File: src/rtl/adc_scan_ctrl.sv
// -----------------------------------------------------------------------------
// adc_scan_ctrl
//
// Upstream sequencer for the averaging ADC sampler in the gas-identification
// front end. A frame walks a 16-bit channel mask of the memristor sensor
// array. For every enabled channel it issues one start/chan/dly/num_b request
// to the sampler, waits for the averaged 12-bit result and stores it in a
// 16-entry result bank. Frames run once per scan_trig, or periodically while
// scan_en is high, with a programmable millisecond gap between frames.
//
// Ports
//   clk, rst_n              system clock; asynchronous active-low reset
//   scan_trig               one-cycle pulse, starts a single frame when idle
//   scan_en                 level, continuous periodic scanning while high
//   ch_mask[15:0]           channel enable mask, latched at frame start
//   settle_us[15:0]         settle delay, latched at frame start
//   avg_b[4:0]              averaging exponent, latched at frame start
//   period_ms[15:0]         gap between frame end and next frame start
//   ad_start                one-cycle request pulse to the sampler
//   ad_chan/ad_dly/ad_num_b request fields, stable until the next ad_start
//   ad_data[11:0], ad_done  averaged result and its one-cycle valid pulse
//   res_valid               one-cycle pulse per stored result
//   res_chan, res_data      channel and value of the stored result
//   frame_done              one-cycle pulse at the end of every frame
//   frame_cnt[15:0]         completed-frame counter, wraps to 0
//   busy                    high while a frame is in progress
//   err                     sticky sampler-timeout flag, cleared by reset only
//   rd_addr, rd_data        result bank read port, one cycle latency
// -----------------------------------------------------------------------------
module adc_scan_ctrl #(
    parameter int CNT_1US    = 50,
    parameter int CNT_1MS    = 50000,
    parameter int TIMEOUT_MS = 100,
    parameter int MAX_NUM_B  = 7
) (
    input  logic        clk,
    input  logic        rst_n,
    input  logic        scan_trig,
    input  logic        scan_en,
    input  logic [15:0] ch_mask,
    input  logic [15:0] settle_us,
    input  logic [4:0]  avg_b,
    input  logic [15:0] period_ms,
    output logic        ad_start,
    output logic [3:0]  ad_chan,
    output logic [15:0] ad_dly,
    output logic [4:0]  ad_num_b,
    input  logic [11:0] ad_data,
    input  logic        ad_done,
    output logic        res_valid,
    output logic [3:0]  res_chan,
    output logic [11:0] res_data,
    output logic        frame_done,
    output logic [15:0] frame_cnt,
    output logic        busy,
    output logic        err,
    input  logic [3:0]  rd_addr,
    output logic [11:0] rd_data
);

    localparam logic [2:0] S_IDLE  = 3'd0;
    localparam logic [2:0] S_PICK  = 3'd1;
    localparam logic [2:0] S_START = 3'd2;
    localparam logic [2:0] S_WAIT  = 3'd3;
    localparam logic [2:0] S_STORE = 3'd4;
    localparam logic [2:0] S_FEND  = 3'd5;
    localparam logic [2:0] S_GAP   = 3'd6;

    localparam logic [15:0] US_LAST  = 16'(CNT_1US - 1);
    localparam logic [15:0] UPM_LAST = 16'(CNT_1MS / CNT_1US - 1);
    localparam logic [15:0] TMO_LAST = 16'(TIMEOUT_MS - 1);
    localparam logic [4:0]  NUMB_MAX = 5'(MAX_NUM_B);
    localparam logic [11:0] TMO_CODE = 12'hFFF;

    logic [2:0]  state;
    logic [2:0]  state_nxt;
    logic [3:0]  idx;
    logic [15:0] mask_q;
    logic [15:0] settle_q;
    logic [4:0]  avg_q;
    logic        frame_start;

    logic [15:0] us_cnt;
    logic [15:0] us_in_ms;
    logic [15:0] ms_cnt;
    logic        us_tick;
    logic        ms_tick;
    logic        wait_timeout;
    logic        gap_expire;

    logic [11:0] bank [16];

    // The single prescaler is shared by the sampler timeout (WAIT) and the
    // inter-frame gap (GAP); it only ever runs in one of them at a time.
    assign us_tick      = (us_cnt == US_LAST);
    assign ms_tick      = us_tick && (us_in_ms == UPM_LAST);
    assign wait_timeout = ms_tick && (ms_cnt == TMO_LAST);
    assign gap_expire   = ms_tick && (({1'b0, ms_cnt} + 17'd1) >= {1'b0, period_ms});

    // Frame start happens on every entry into PICK except the internal
    // PICK->PICK walk and STORE->PICK continuation within a frame.
    assign frame_start = (state_nxt == S_PICK) && (state != S_PICK) && (state != S_STORE);

    // Strobe outputs decode straight from the state register so that they
    // drop as soon as the asynchronous reset clears the state.
    assign ad_start   = (state == S_START);
    assign res_valid  = (state == S_STORE);
    assign frame_done = (state == S_FEND);
    assign busy       = (state == S_PICK) || (state == S_START) || (state == S_WAIT) ||
                        (state == S_STORE) || (state == S_FEND);

    // Next-state logic. ad_done is checked ahead of the timeout so a result
    // arriving on the timeout cycle is still taken as a real conversion.
    always_comb begin
        state_nxt = state;
        case (state)
            S_IDLE: begin
                if (scan_trig || scan_en) begin
                    state_nxt = S_PICK;
                end
            end
            S_PICK: begin
                if (mask_q[idx]) begin
                    state_nxt = S_START;
                end else if (idx == 4'd15) begin
                    state_nxt = S_FEND;
                end
            end
            S_START: begin
                state_nxt = S_WAIT;
            end
            S_WAIT: begin
                if (ad_done || wait_timeout) begin
                    state_nxt = S_STORE;
                end
            end
            S_STORE: begin
                state_nxt = (idx == 4'd15) ? S_FEND : S_PICK;
            end
            S_FEND: begin
                if (scan_en) begin
                    state_nxt = (period_ms != 16'd0) ? S_GAP : S_PICK;
                end else begin
                    state_nxt = S_IDLE;
                end
            end
            S_GAP: begin
                if (!scan_en) begin
                    state_nxt = S_IDLE;
                end else if (gap_expire) begin
                    state_nxt = S_PICK;
                end
            end
            default: begin
                state_nxt = S_IDLE;
            end
        endcase
    end

    always_ff @(posedge clk or negedge rst_n) begin
        if (!rst_n) begin
            state <= S_IDLE;
        end else begin
            state <= state_nxt;
        end
    end

    // Prescaler: microsecond counter, microseconds-per-millisecond counter and
    // elapsed milliseconds. Held at zero outside WAIT and GAP so each wait or
    // gap always measures from a clean start.
    always_ff @(posedge clk or negedge rst_n) begin
        if (!rst_n) begin
            us_cnt   <= '0;
            us_in_ms <= '0;
            ms_cnt   <= '0;
        end else if ((state != S_WAIT) && (state != S_GAP)) begin
            us_cnt   <= '0;
            us_in_ms <= '0;
            ms_cnt   <= '0;
        end else begin
            us_cnt <= us_tick ? 16'd0 : us_cnt + 16'd1;
            if (us_tick) begin
                us_in_ms <= (us_in_ms == UPM_LAST) ? 16'd0 : us_in_ms + 16'd1;
            end
            if (ms_tick) begin
                ms_cnt <= ms_cnt + 16'd1;
            end
        end
    end

    // Frame configuration and channel walk. The request fields are loaded on
    // the PICK->START step so they are valid with ad_start and then held for
    // the sampler until the next request. A zero settle time is forwarded as
    // one microsecond and the averaging exponent is clamped to what the
    // downstream accumulator can hold.
    always_ff @(posedge clk or negedge rst_n) begin
        if (!rst_n) begin
            mask_q   <= '0;
            settle_q <= '0;
            avg_q    <= '0;
            idx      <= '0;
            ad_chan  <= '0;
            ad_dly   <= '0;
            ad_num_b <= '0;
        end else if (frame_start) begin
            mask_q   <= ch_mask;
            settle_q <= settle_us;
            avg_q    <= avg_b;
            idx      <= '0;
        end else if (state == S_PICK) begin
            if (mask_q[idx]) begin
                ad_chan  <= idx;
                ad_dly   <= (settle_q == 16'd0) ? 16'd1 : settle_q;
                ad_num_b <= (avg_q > NUMB_MAX) ? NUMB_MAX : avg_q;
            end else if (idx != 4'd15) begin
                idx <= idx + 4'd1;
            end
        end else if ((state == S_STORE) && (idx != 4'd15)) begin
            idx <= idx + 4'd1;
        end
    end

    // Result capture. res_chan/res_data are loaded when WAIT resolves so they
    // are valid during the STORE cycle that pulses res_valid; a timeout stores
    // the all-ones code and raises the sticky error flag.
    always_ff @(posedge clk or negedge rst_n) begin
        if (!rst_n) begin
            res_chan <= '0;
            res_data <= '0;
            err      <= 1'b0;
        end else if (state == S_WAIT) begin
            if (ad_done) begin
                res_chan <= idx;
                res_data <= ad_data;
            end else if (wait_timeout) begin
                res_chan <= idx;
                res_data <= TMO_CODE;
                err      <= 1'b1;
            end
        end
    end

    // Completed-frame counter, wraps naturally at 16 bits.
    always_ff @(posedge clk or negedge rst_n) begin
        if (!rst_n) begin
            frame_cnt <= '0;
        end else if (state == S_FEND) begin
            frame_cnt <= frame_cnt + 16'd1;
        end
    end

    // Result bank with registered read port. The read samples the bank before
    // the same-edge write lands, so a simultaneous read of the written address
    // returns the previous value.
    always_ff @(posedge clk or negedge rst_n) begin
        if (!rst_n) begin
            for (int i = 0; i < 16; i++) begin
                bank[i] <= '0;
            end
            rd_data <= '0;
        end else begin
            if (state == S_STORE) begin
                bank[idx] <= res_data;
            end
            rd_data <= bank[rd_addr];
        end
    end

endmodule

File: config.mk
export PLATFORM = ihp-sg13g2
export DESIGN_NAME = adc_scan_ctrl
export DESIGN_NICKNAME = d
export VERILOG_FILES = /design/src/rtl/adc_scan_ctrl.sv
export SDC_FILE = /design/constraint.sdc
export NUM_CORES = 1
export LEC_CHECK = 0
export BUFFER_PORTS_ARGS = -buffer_cell sg13g2_buf_4
export CAP_MARGIN = 10
export CORE_ASPECT_RATIO = 0.8
export CORE_UTILIZATION = 64
export DETAILED_ROUTE_END_ITERATION = 10
export MAX_ROUTING_LAYER = Metal4
export PLACE_DENSITY_LB_ADDON = 0.3
export SLEW_MARGIN = 20
export SYNTH_ARGS = -nofsm -noshare
export SYNTH_HDL_FRONTEND = slang
export SYNTH_SLANG_ARGS = --single-unit
export TNS_END_PERCENT = 10
File: constraint.sdc
create_clock -name clk -period 5.5 [get_ports clk]
set_clock_uncertainty 0.2 [all_clocks]
set_input_delay 0.55 -clock clk [delete_from_list [all_inputs] [get_ports clk]]
set_output_delay 0.55 -clock clk [all_outputs]
set_load 0.02 [all_outputs]
==> results of run 1 <==
cell usage after synthesis (all sizes together):
cell	number
a21oi	22
xor2	23
nand2b	17
o21ai	131
or3	3
nand2	153
tielo	1
nor3	21
nand4	20
xnor2	41
nand3	23
or2	7
mux4	65
buf	110
nor2	86
nand3b	1
and2	7
and3	3
inv	58
a221oi	6
and4	6
nor4	22
a22oi	18
mux2	154
a21o	8
or4	3
dfrbpq	352
nor2b	14
registers in the layout (all words and copies together) (netlist names):
name	cells
bank	192
ad_dly	16
frame_cnt	16
mask_q	16
ms_cnt	16
settle_q	16
us_cnt	16
us_in_ms	16
rd_data	12
res_data	12
avg_q	5
ad_chan	4
idx	4
res_chan	4
ad_num_b	3
state	3
err	1
final timing paths:
check | start | endpoint | slack, ps | depth (start not counted)
min in group asynchronous | rst_n | frame_cnt[0]$_DFFE_PN0P_ | 230 | 1
max in group asynchronous | rst_n | res_data[7]$_DFFE_PN0P_ | 3530 | 7
hold reg to reg | frame_cnt[15]$_DFFE_PN0P_ | frame_cnt[15]$_DFFE_PN0P_ | 80 | 1
hold / removal | frame_cnt[15]$_DFFE_PN0P_ | frame_cnt[15]$_DFFE_PN0P_ | 80 | 1
setup / recovery | ms_cnt[3]$_DFFE_PN0P_ | settle_q[3]$_DFFE_PN0P_ | 2550 | 10
setup reg to reg | ms_cnt[3]$_DFFE_PN0P_ | settle_q[3]$_DFFE_PN0P_ | 2550 | 10
routing by layer:
layer / GRT usage (%) / wire length (um) / share of wire (%)
Metal5: - / 0 / 0
Metal4: 0.2709 / 1758 / 3.1
Metal3: 18.54 / 25210 / 45
Metal2: 28.70 / 29310 / 52
worst register-to-register path: cells and delay by family (launching register included):
family,cells,stage delay (ps)
compound gates,2,330
buf+inv,2,520
flops,1,270
mux,2,370
simple gates,4,1140
where the power goes:
part	total, W	internal (W)	switching [W]
clock network	0.00211	0.00138	0.000733
registers	0.00499	0.00465	0.000336
logic	0.00173	0.000906	0.000826
total	0.00883	0.00694	0.00190
final cells by class:
cell class,instances,share of cell area (%)
repair buffers,307,9.515
multi-input cells,854,32.58
inverters,58,0.9157
flip-flops and latches,352,50.02
clock buffers,57,6.931
tie cells,2,0.04210
logic make-up (layout without fill, tap and decap cells):
group / count (synthesis) / in the layout / synth area share [%]
simple gates: 386 / 386 / 10.86
flops: 352 / 352 / 57.73
mux: 219 / 219 / 17.70
compound gates: 185 / 185 / 5.933
buf+inv: 168 / 422 / 4.635
xor+xnor: 64 / 64 / 3.110
other cells: 1 / 2 / 0.02430
metrics by stage:
step / util (%) / setup WS (ps) / power, W / instance area (um^2) / hold WS, ps
detailed placement: 70.46 / 2569 / 0.006729 / 32090 / 75.61
global placement: 70.46 / 2716 / 0.006657 / 32090 / 70.87
CTS: 75.71 / 2556 / 0.008840 / 34480 / 83.08
global route: 75.71 / 2296 / 0.009128 / 34480 / 94.99
floorplan: - / 3361 / 0.006100 / 29880 / 62.18
finish: 75.71 / 2551 / 0.008834 / 34480 / 79.75
cells in the final DEF, fill, tap and decap left out, types with 2 or more instances in the layout:
cell	synthesis	routed
mux4_1	65	65
a221oi_1	6	6
or3_1	2	2
and2_1	7	7
and3_1	2	2
nor3_1	20	20
a22oi_1	18	18
a21oi_1	22	22
nand4_1	20	20
buf_8	5	9
and4_1	6	6
nand3_1	23	23
inv_1	58	58
dfrbpq_1	352	352
or2_1	6	6
buf_16	4	48
or4_1	3	3
tielo	1	2
xnor2_1	41	41
nor4_1	21	21
nor2_1	86	86
mux2_2	9	9
mux2_1	145	145
xor2_1	23	23
nand2_1	152	152
o21ai_1	131	131
a21o_1	8	8
nand2b_1	17	17
nor2b_1	14	14
buf_4	3	145
buf_1	90	162
==> summary.txt, run 1 <==
Yosys
  – Post-synthesis sequential area ratio: between 50% and 60%
  – Post-Syn Area per Cell: between 20 and 25 um^2
  – Library cells used by synthesis: 39
  – Syn Inst Count: 1,375
  – Post-Syn Area: 29,870 um^2
  – Synthesis warning total: 1
  – Area leader, netlist: dfrbpq_1
  – Post-synth top area share: 57.73%
  – Post-synthesis register bit count: ~350
  – Largest cells by area after synthesis: dfrbpq_1, mux2_1, mux4_1, o21ai_1, nand2_1

Placement
  – Gp weighted congestion: about 0.64
  – DP Wirelength: 41.87 mm
  – Placed Instances: 1,573
  – Port Buffers: approximately 150

Detailed routing
  – Post-DRT Antenna Nets: 0
  – Routed vias: about 11,000
  – TritonRoute pass-1 iters: 5
  – DR vias/cell: between 6 and 7
  – Post-route DRC: 0
  – Avg WL per Cell: 34.52 um
  – First-iteration detailed-routing DRC count: 602
  – WL final: around 56 mm

Die
  – Io pins: about 150
  – N_taps: 0
  – Core Area: roughly 46,000 um^2
  – Die area: roughly 63,000 um^2
  – Die width: between 200 and 300 um
  – Initial cell density of the core: 65.59%
  – Std cell rows: 50
  – Die height: roughly 230 um

Global route
  – GRT Total Usage: between 15 and 20%
  – Initial antenna violation count: 0
  – Grt total ovfl: 0
  – First-pass GRT wire length: slightly below 90 mm
  – Largest net degree at the start of global routing: 9
  – Vias in the first global route: roughly 12,000

Timing
  – Crit share post-route: a little over half
  – Max-fanout violation count: 0
  – Slew Viols, Final: 0
  – Final Critical Period: between 2000 and 3000 ps
  – Final Hold Fails: 0
  – Worst-Margin Slew: between 1000 and 1500 ps
  – Worst rel slew slack: between 50% and 60%
  – Post-Route Setup TNS: 0 ps
  – Maximum operating frequency: between 300 and 400 MHz
  – RSZ-0062 raised after global routing: false
  – Final number of setup-violating endpoints: 0

Clock tree
  – TritonCTS Sinks: 352
  – TritonCTS clock tree: done
  – Setup bufs post-CTS: 0
  – CTS Buffer Depth: 3
  – H-Tree Depth: 3
  – PostCTS Resize Cnt: 0
  – Clock Latency Late Sink: ~330 ps
  – Total CTS buffers: 53
  – Clock transition at path regs: approximately 30 ps
  – Root buffer cell: buf_8
  – CTS Hold Bufs: 0

Critical path
  – CP max-delay cell: nand4_1
  – CP Capture Type: flop
  – Setup crit start kind: flop
  – CP Max Fanout: 8
  – Critical Path RT: 5500 ps
  – Worst Setup Path Type: reg2reg
  – Max incr delay on CP: ~450 ps
  – Delay-heaviest family, CP: simple AND/OR/NAND/NOR gates
  – WP buf/inv: 2
  – Crit-path cells: nand4_1 -> nor4_2 -> nand2_2 -> mux2_1 -> o21ai_1 -> or2_2 -> o21ai_1 -> buf_1 -> buf_1 -> mux2_1
  – WP data arrival: approximately 3000 ps

Power
  – Power density cells: 256.2 nW/um^2
  – Pleak: approximately 980 nW
  – Max VDD drop: between 3000 and 4000 uV

Layout
  – # diodes: 0
  – Multi-input logic area: 11,230 um^2
  – Finished Layout Cells: 1,630
  – Area growth, synth to finish: 15.43%
  – Share of cells above drive strength 1: between 10% and 20%
  – Fillers: roughly 1,700
  – Nets: 1,702
  – FF+latch area: between 15,000 and 20,000 um^2

Job
  – Max cap viols: 0

Worst hold path
  – Tightest Hold Check Type: reg2reg

Outcome
  – Outcome: complete, no violations
Power figures use the tool's default switching activity.
==> inputs of run 2 (changes only) <==
--- a/config.mk
+++ b/config.mk
@@ -8,7 +8,7 @@
 export BUFFER_PORTS_ARGS = -buffer_cell sg13g2_buf_4
 export CAP_MARGIN = 10
 export CORE_ASPECT_RATIO = 0.8
-export CORE_UTILIZATION = 64
+export CORE_UTILIZATION = 59
 export DETAILED_ROUTE_END_ITERATION = 10
 export MAX_ROUTING_LAYER = Metal4
 export PLACE_DENSITY_LB_ADDON = 0.3
==> constraint.sdc (replaced) <==
create_clock -name clk -period 2.9 [get_ports clk]
set_clock_uncertainty 0.2 [all_clocks]
set_input_delay 0.29 -clock clk [delete_from_list [all_inputs] [get_ports clk]]
set_output_delay 0.29 -clock clk [all_outputs]
set_load 0.02 [all_outputs]
==> summary.txt, run 2 (synthesis results as in run 1) <==
Die
  – Die area: ~68,000 um^2
  – N_taps: 0
  – Std cell rows: 52
  – Die width: about 290 um
  – Core Area: between 40,000 and 50,000 um^2
  – Initial cell density of the core: a little over 60%
  – Io pins: around 150
  – Die height: about 240 um

Outcome
  – Outcome: complete, no violations

Clock tree
  – Clock Latency Late Sink: roughly 320 ps
  – Clock transition at path regs: about 30 ps
  – Root buffer cell: buf_8
  – Setup bufs post-CTS: 0
  – CTS Buffer Depth: 3
  – TritonCTS clock tree: done
  – Total CTS buffers: 53
  – PostCTS Resize Cnt: 0
  – H-Tree Depth: 3
  – TritonCTS Sinks: approximately 350

Placement
  – Port Buffers: 145
  – Pre-CTS setup slack: just over 400 ps
  – Gp weighted congestion: 0.6537
  – DP Wirelength: 42.26 mm

Power
  – Total Power: 0.01681 W
  – Max VDD drop: between 10,000 and 15,000 uV
  – Power density cells: approximately 470 nW/um^2
  – Pleak: about 1200 nW

Global route
  – Largest net degree at the start of global routing: 9
  – Vias in the first global route: between 10,000 and 15,000
  – Initial antenna violation count: 0
  – Grt total ovfl: 0
  – First-pass GRT wire length: about 88 mm
  – GRT Total Usage: ~15%

Critical path
  – Critical Path RT: between 2000 and 3000 ps
  – RR Endpoint: settle_q[15]$_DFFE_PN0P_
  – Critical path capture point: settle_q[15]$_DFFE_PN0P_
  – Critical path origin: ms_cnt[3]$_DFFE_PN0P_
  – RR Startpoint: ms_cnt[3]$_DFFE_PN0P_
  – CP Capture Type: flop
  – FF-to-FF setup slack: 310 ps
  – Reg2reg path depth: 11
  – CP Max Fanout: 8
  – Worst Setup Path Type: reg2reg
  – Setup crit start kind: flop
  – WP data arrival: roughly 2600 ps

Layout
  – Most frequent cells in the layout: dfrbpq_1, buf_1, nand2_1
  – Share of cells above drive strength 1: between 10% and 20%
  – Area growth, synth to finish: 18.73%
  – # diodes: 0
  – Nets: about 1,800
  – Commonest non-fill, non-tap cell in the layout: dfrbpq_1
  – Most flop-heavy register: bank
  – Max FFs per register: between 150 and 200

Detailed routing
  – Avg WL per Cell: 33.86 um
  – WL final: about 57 mm
  – First-iteration detailed-routing DRC count: between 600 and 700
  – Post-route DRC: 0
  – Post-DRT Antenna Nets: 0
  – TritonRoute pass-1 iters: 4
  – Routed vias: around 12,000
  – DR vias/cell: approximately 7

Worst hold path
  – Tightest Hold Check Type: in2reg

Timing
  – Max-fanout violation count: 0
  – Slew Viols, Final: 0
  – Final Critical Period: 2590 ps
  – Final Hold Fails: 0
  – Crit share post-route: 89.29%
  – Post-Route Setup TNS: 0 ps
  – Maximum operating frequency: just under 400 MHz
  – Hold_ws: approximately 45 ps
  – Worst rel slew slack: between 70% and 80%
  – Worst setup margin: about 310 ps
  – Final number of setup-violating endpoints: 0
  – Worst-Margin Slew: just over 700 ps
  – RSZ-0062 raised after global routing: false

Job
  – Max cap viols: 0
## run 2: cell types whose count changed in the layout (fill, tap and decap cells not counted), sizes merged
cell,before,now
dlygate4sd3,0,51
buf,364,381
## run 2: worst min path at each step
stage                              start              endpoint  slack, ps  cells after the start
floorplan           bank[49]$_DFFE_PN0P_  bank[49]$_DFFE_PN0P_         60                      2
global placement    bank[68]$_DFFE_PN0P_  bank[68]$_DFFE_PN0P_         70                      2
detailed placement  bank[69]$_DFFE_PN0P_  bank[69]$_DFFE_PN0P_         80                      2
CTS                              scan_en    state[1]$_DFF_PN0_         10                      3
global route                     scan_en    state[1]$_DFF_PN0_         30                      3
finish                           scan_en    state[1]$_DFF_PN0_         50                      3
## run 2: metrics by stage
step / cells / cell area [um^2] / util [%]
after global routing: 1698 / 35460 / 71.87
after CTS: 1698 / 35460 / 71.87
final: 1698 / 35460 / 71.87
after floorplan: 1376 / 29880 / -
after detailed placement: 1590 / 32240 / 65.34
after global placement: 1590 / 32240 / 65.34
## run 2: layout make-up
type,count,area [um^2]
Fill cell,1958,13880
Inverter,58,315.7
Clock buffer,57,2390
Sequential cell,352,17240
Multi-Input combinational cell,854,11230
Tie cell,2,14.52
Timing Repair Buffer,375,4267
## run 2: metal layers
| metal | track usage [%] | wire length [um] | share of wire, % |
|---|---|---|---|
| Metal5 | - | 0 | 0 |
| Metal4 | 0.1215 | 1422 | 2.5 |
| Metal3 | 17.67 | 25500 | 44 |
| Metal2 | 27.14 | 30570 | 53 |
## run 2: what timing repair did
action | 4_1_cts | 5_1_grt
endpoints found under the hold margin | 53 | 0
endpoints found under the setup margin | 0 | 0
hold buffers | 51 | 0
## run 2: power breakdown
group	internal, W	total [W]	switching, W
combinational	0.00176	0.00333	0.00157
clock	0.00262	0.00400	0.00138
sequential	0.00882	0.00947	0.000653
## run 2: worst max-delay path, cell delays in order (launching register included)
cell and delay (ps):
dfrbpq_1 250, and4_1 290, nand4_1 290, a22oi_1 170, o21ai_1 110, or3_1 160
a21o_1 130, and3_2 110, o21ai_1 120, buf_2 170, buf_1 240, mux2_2 230
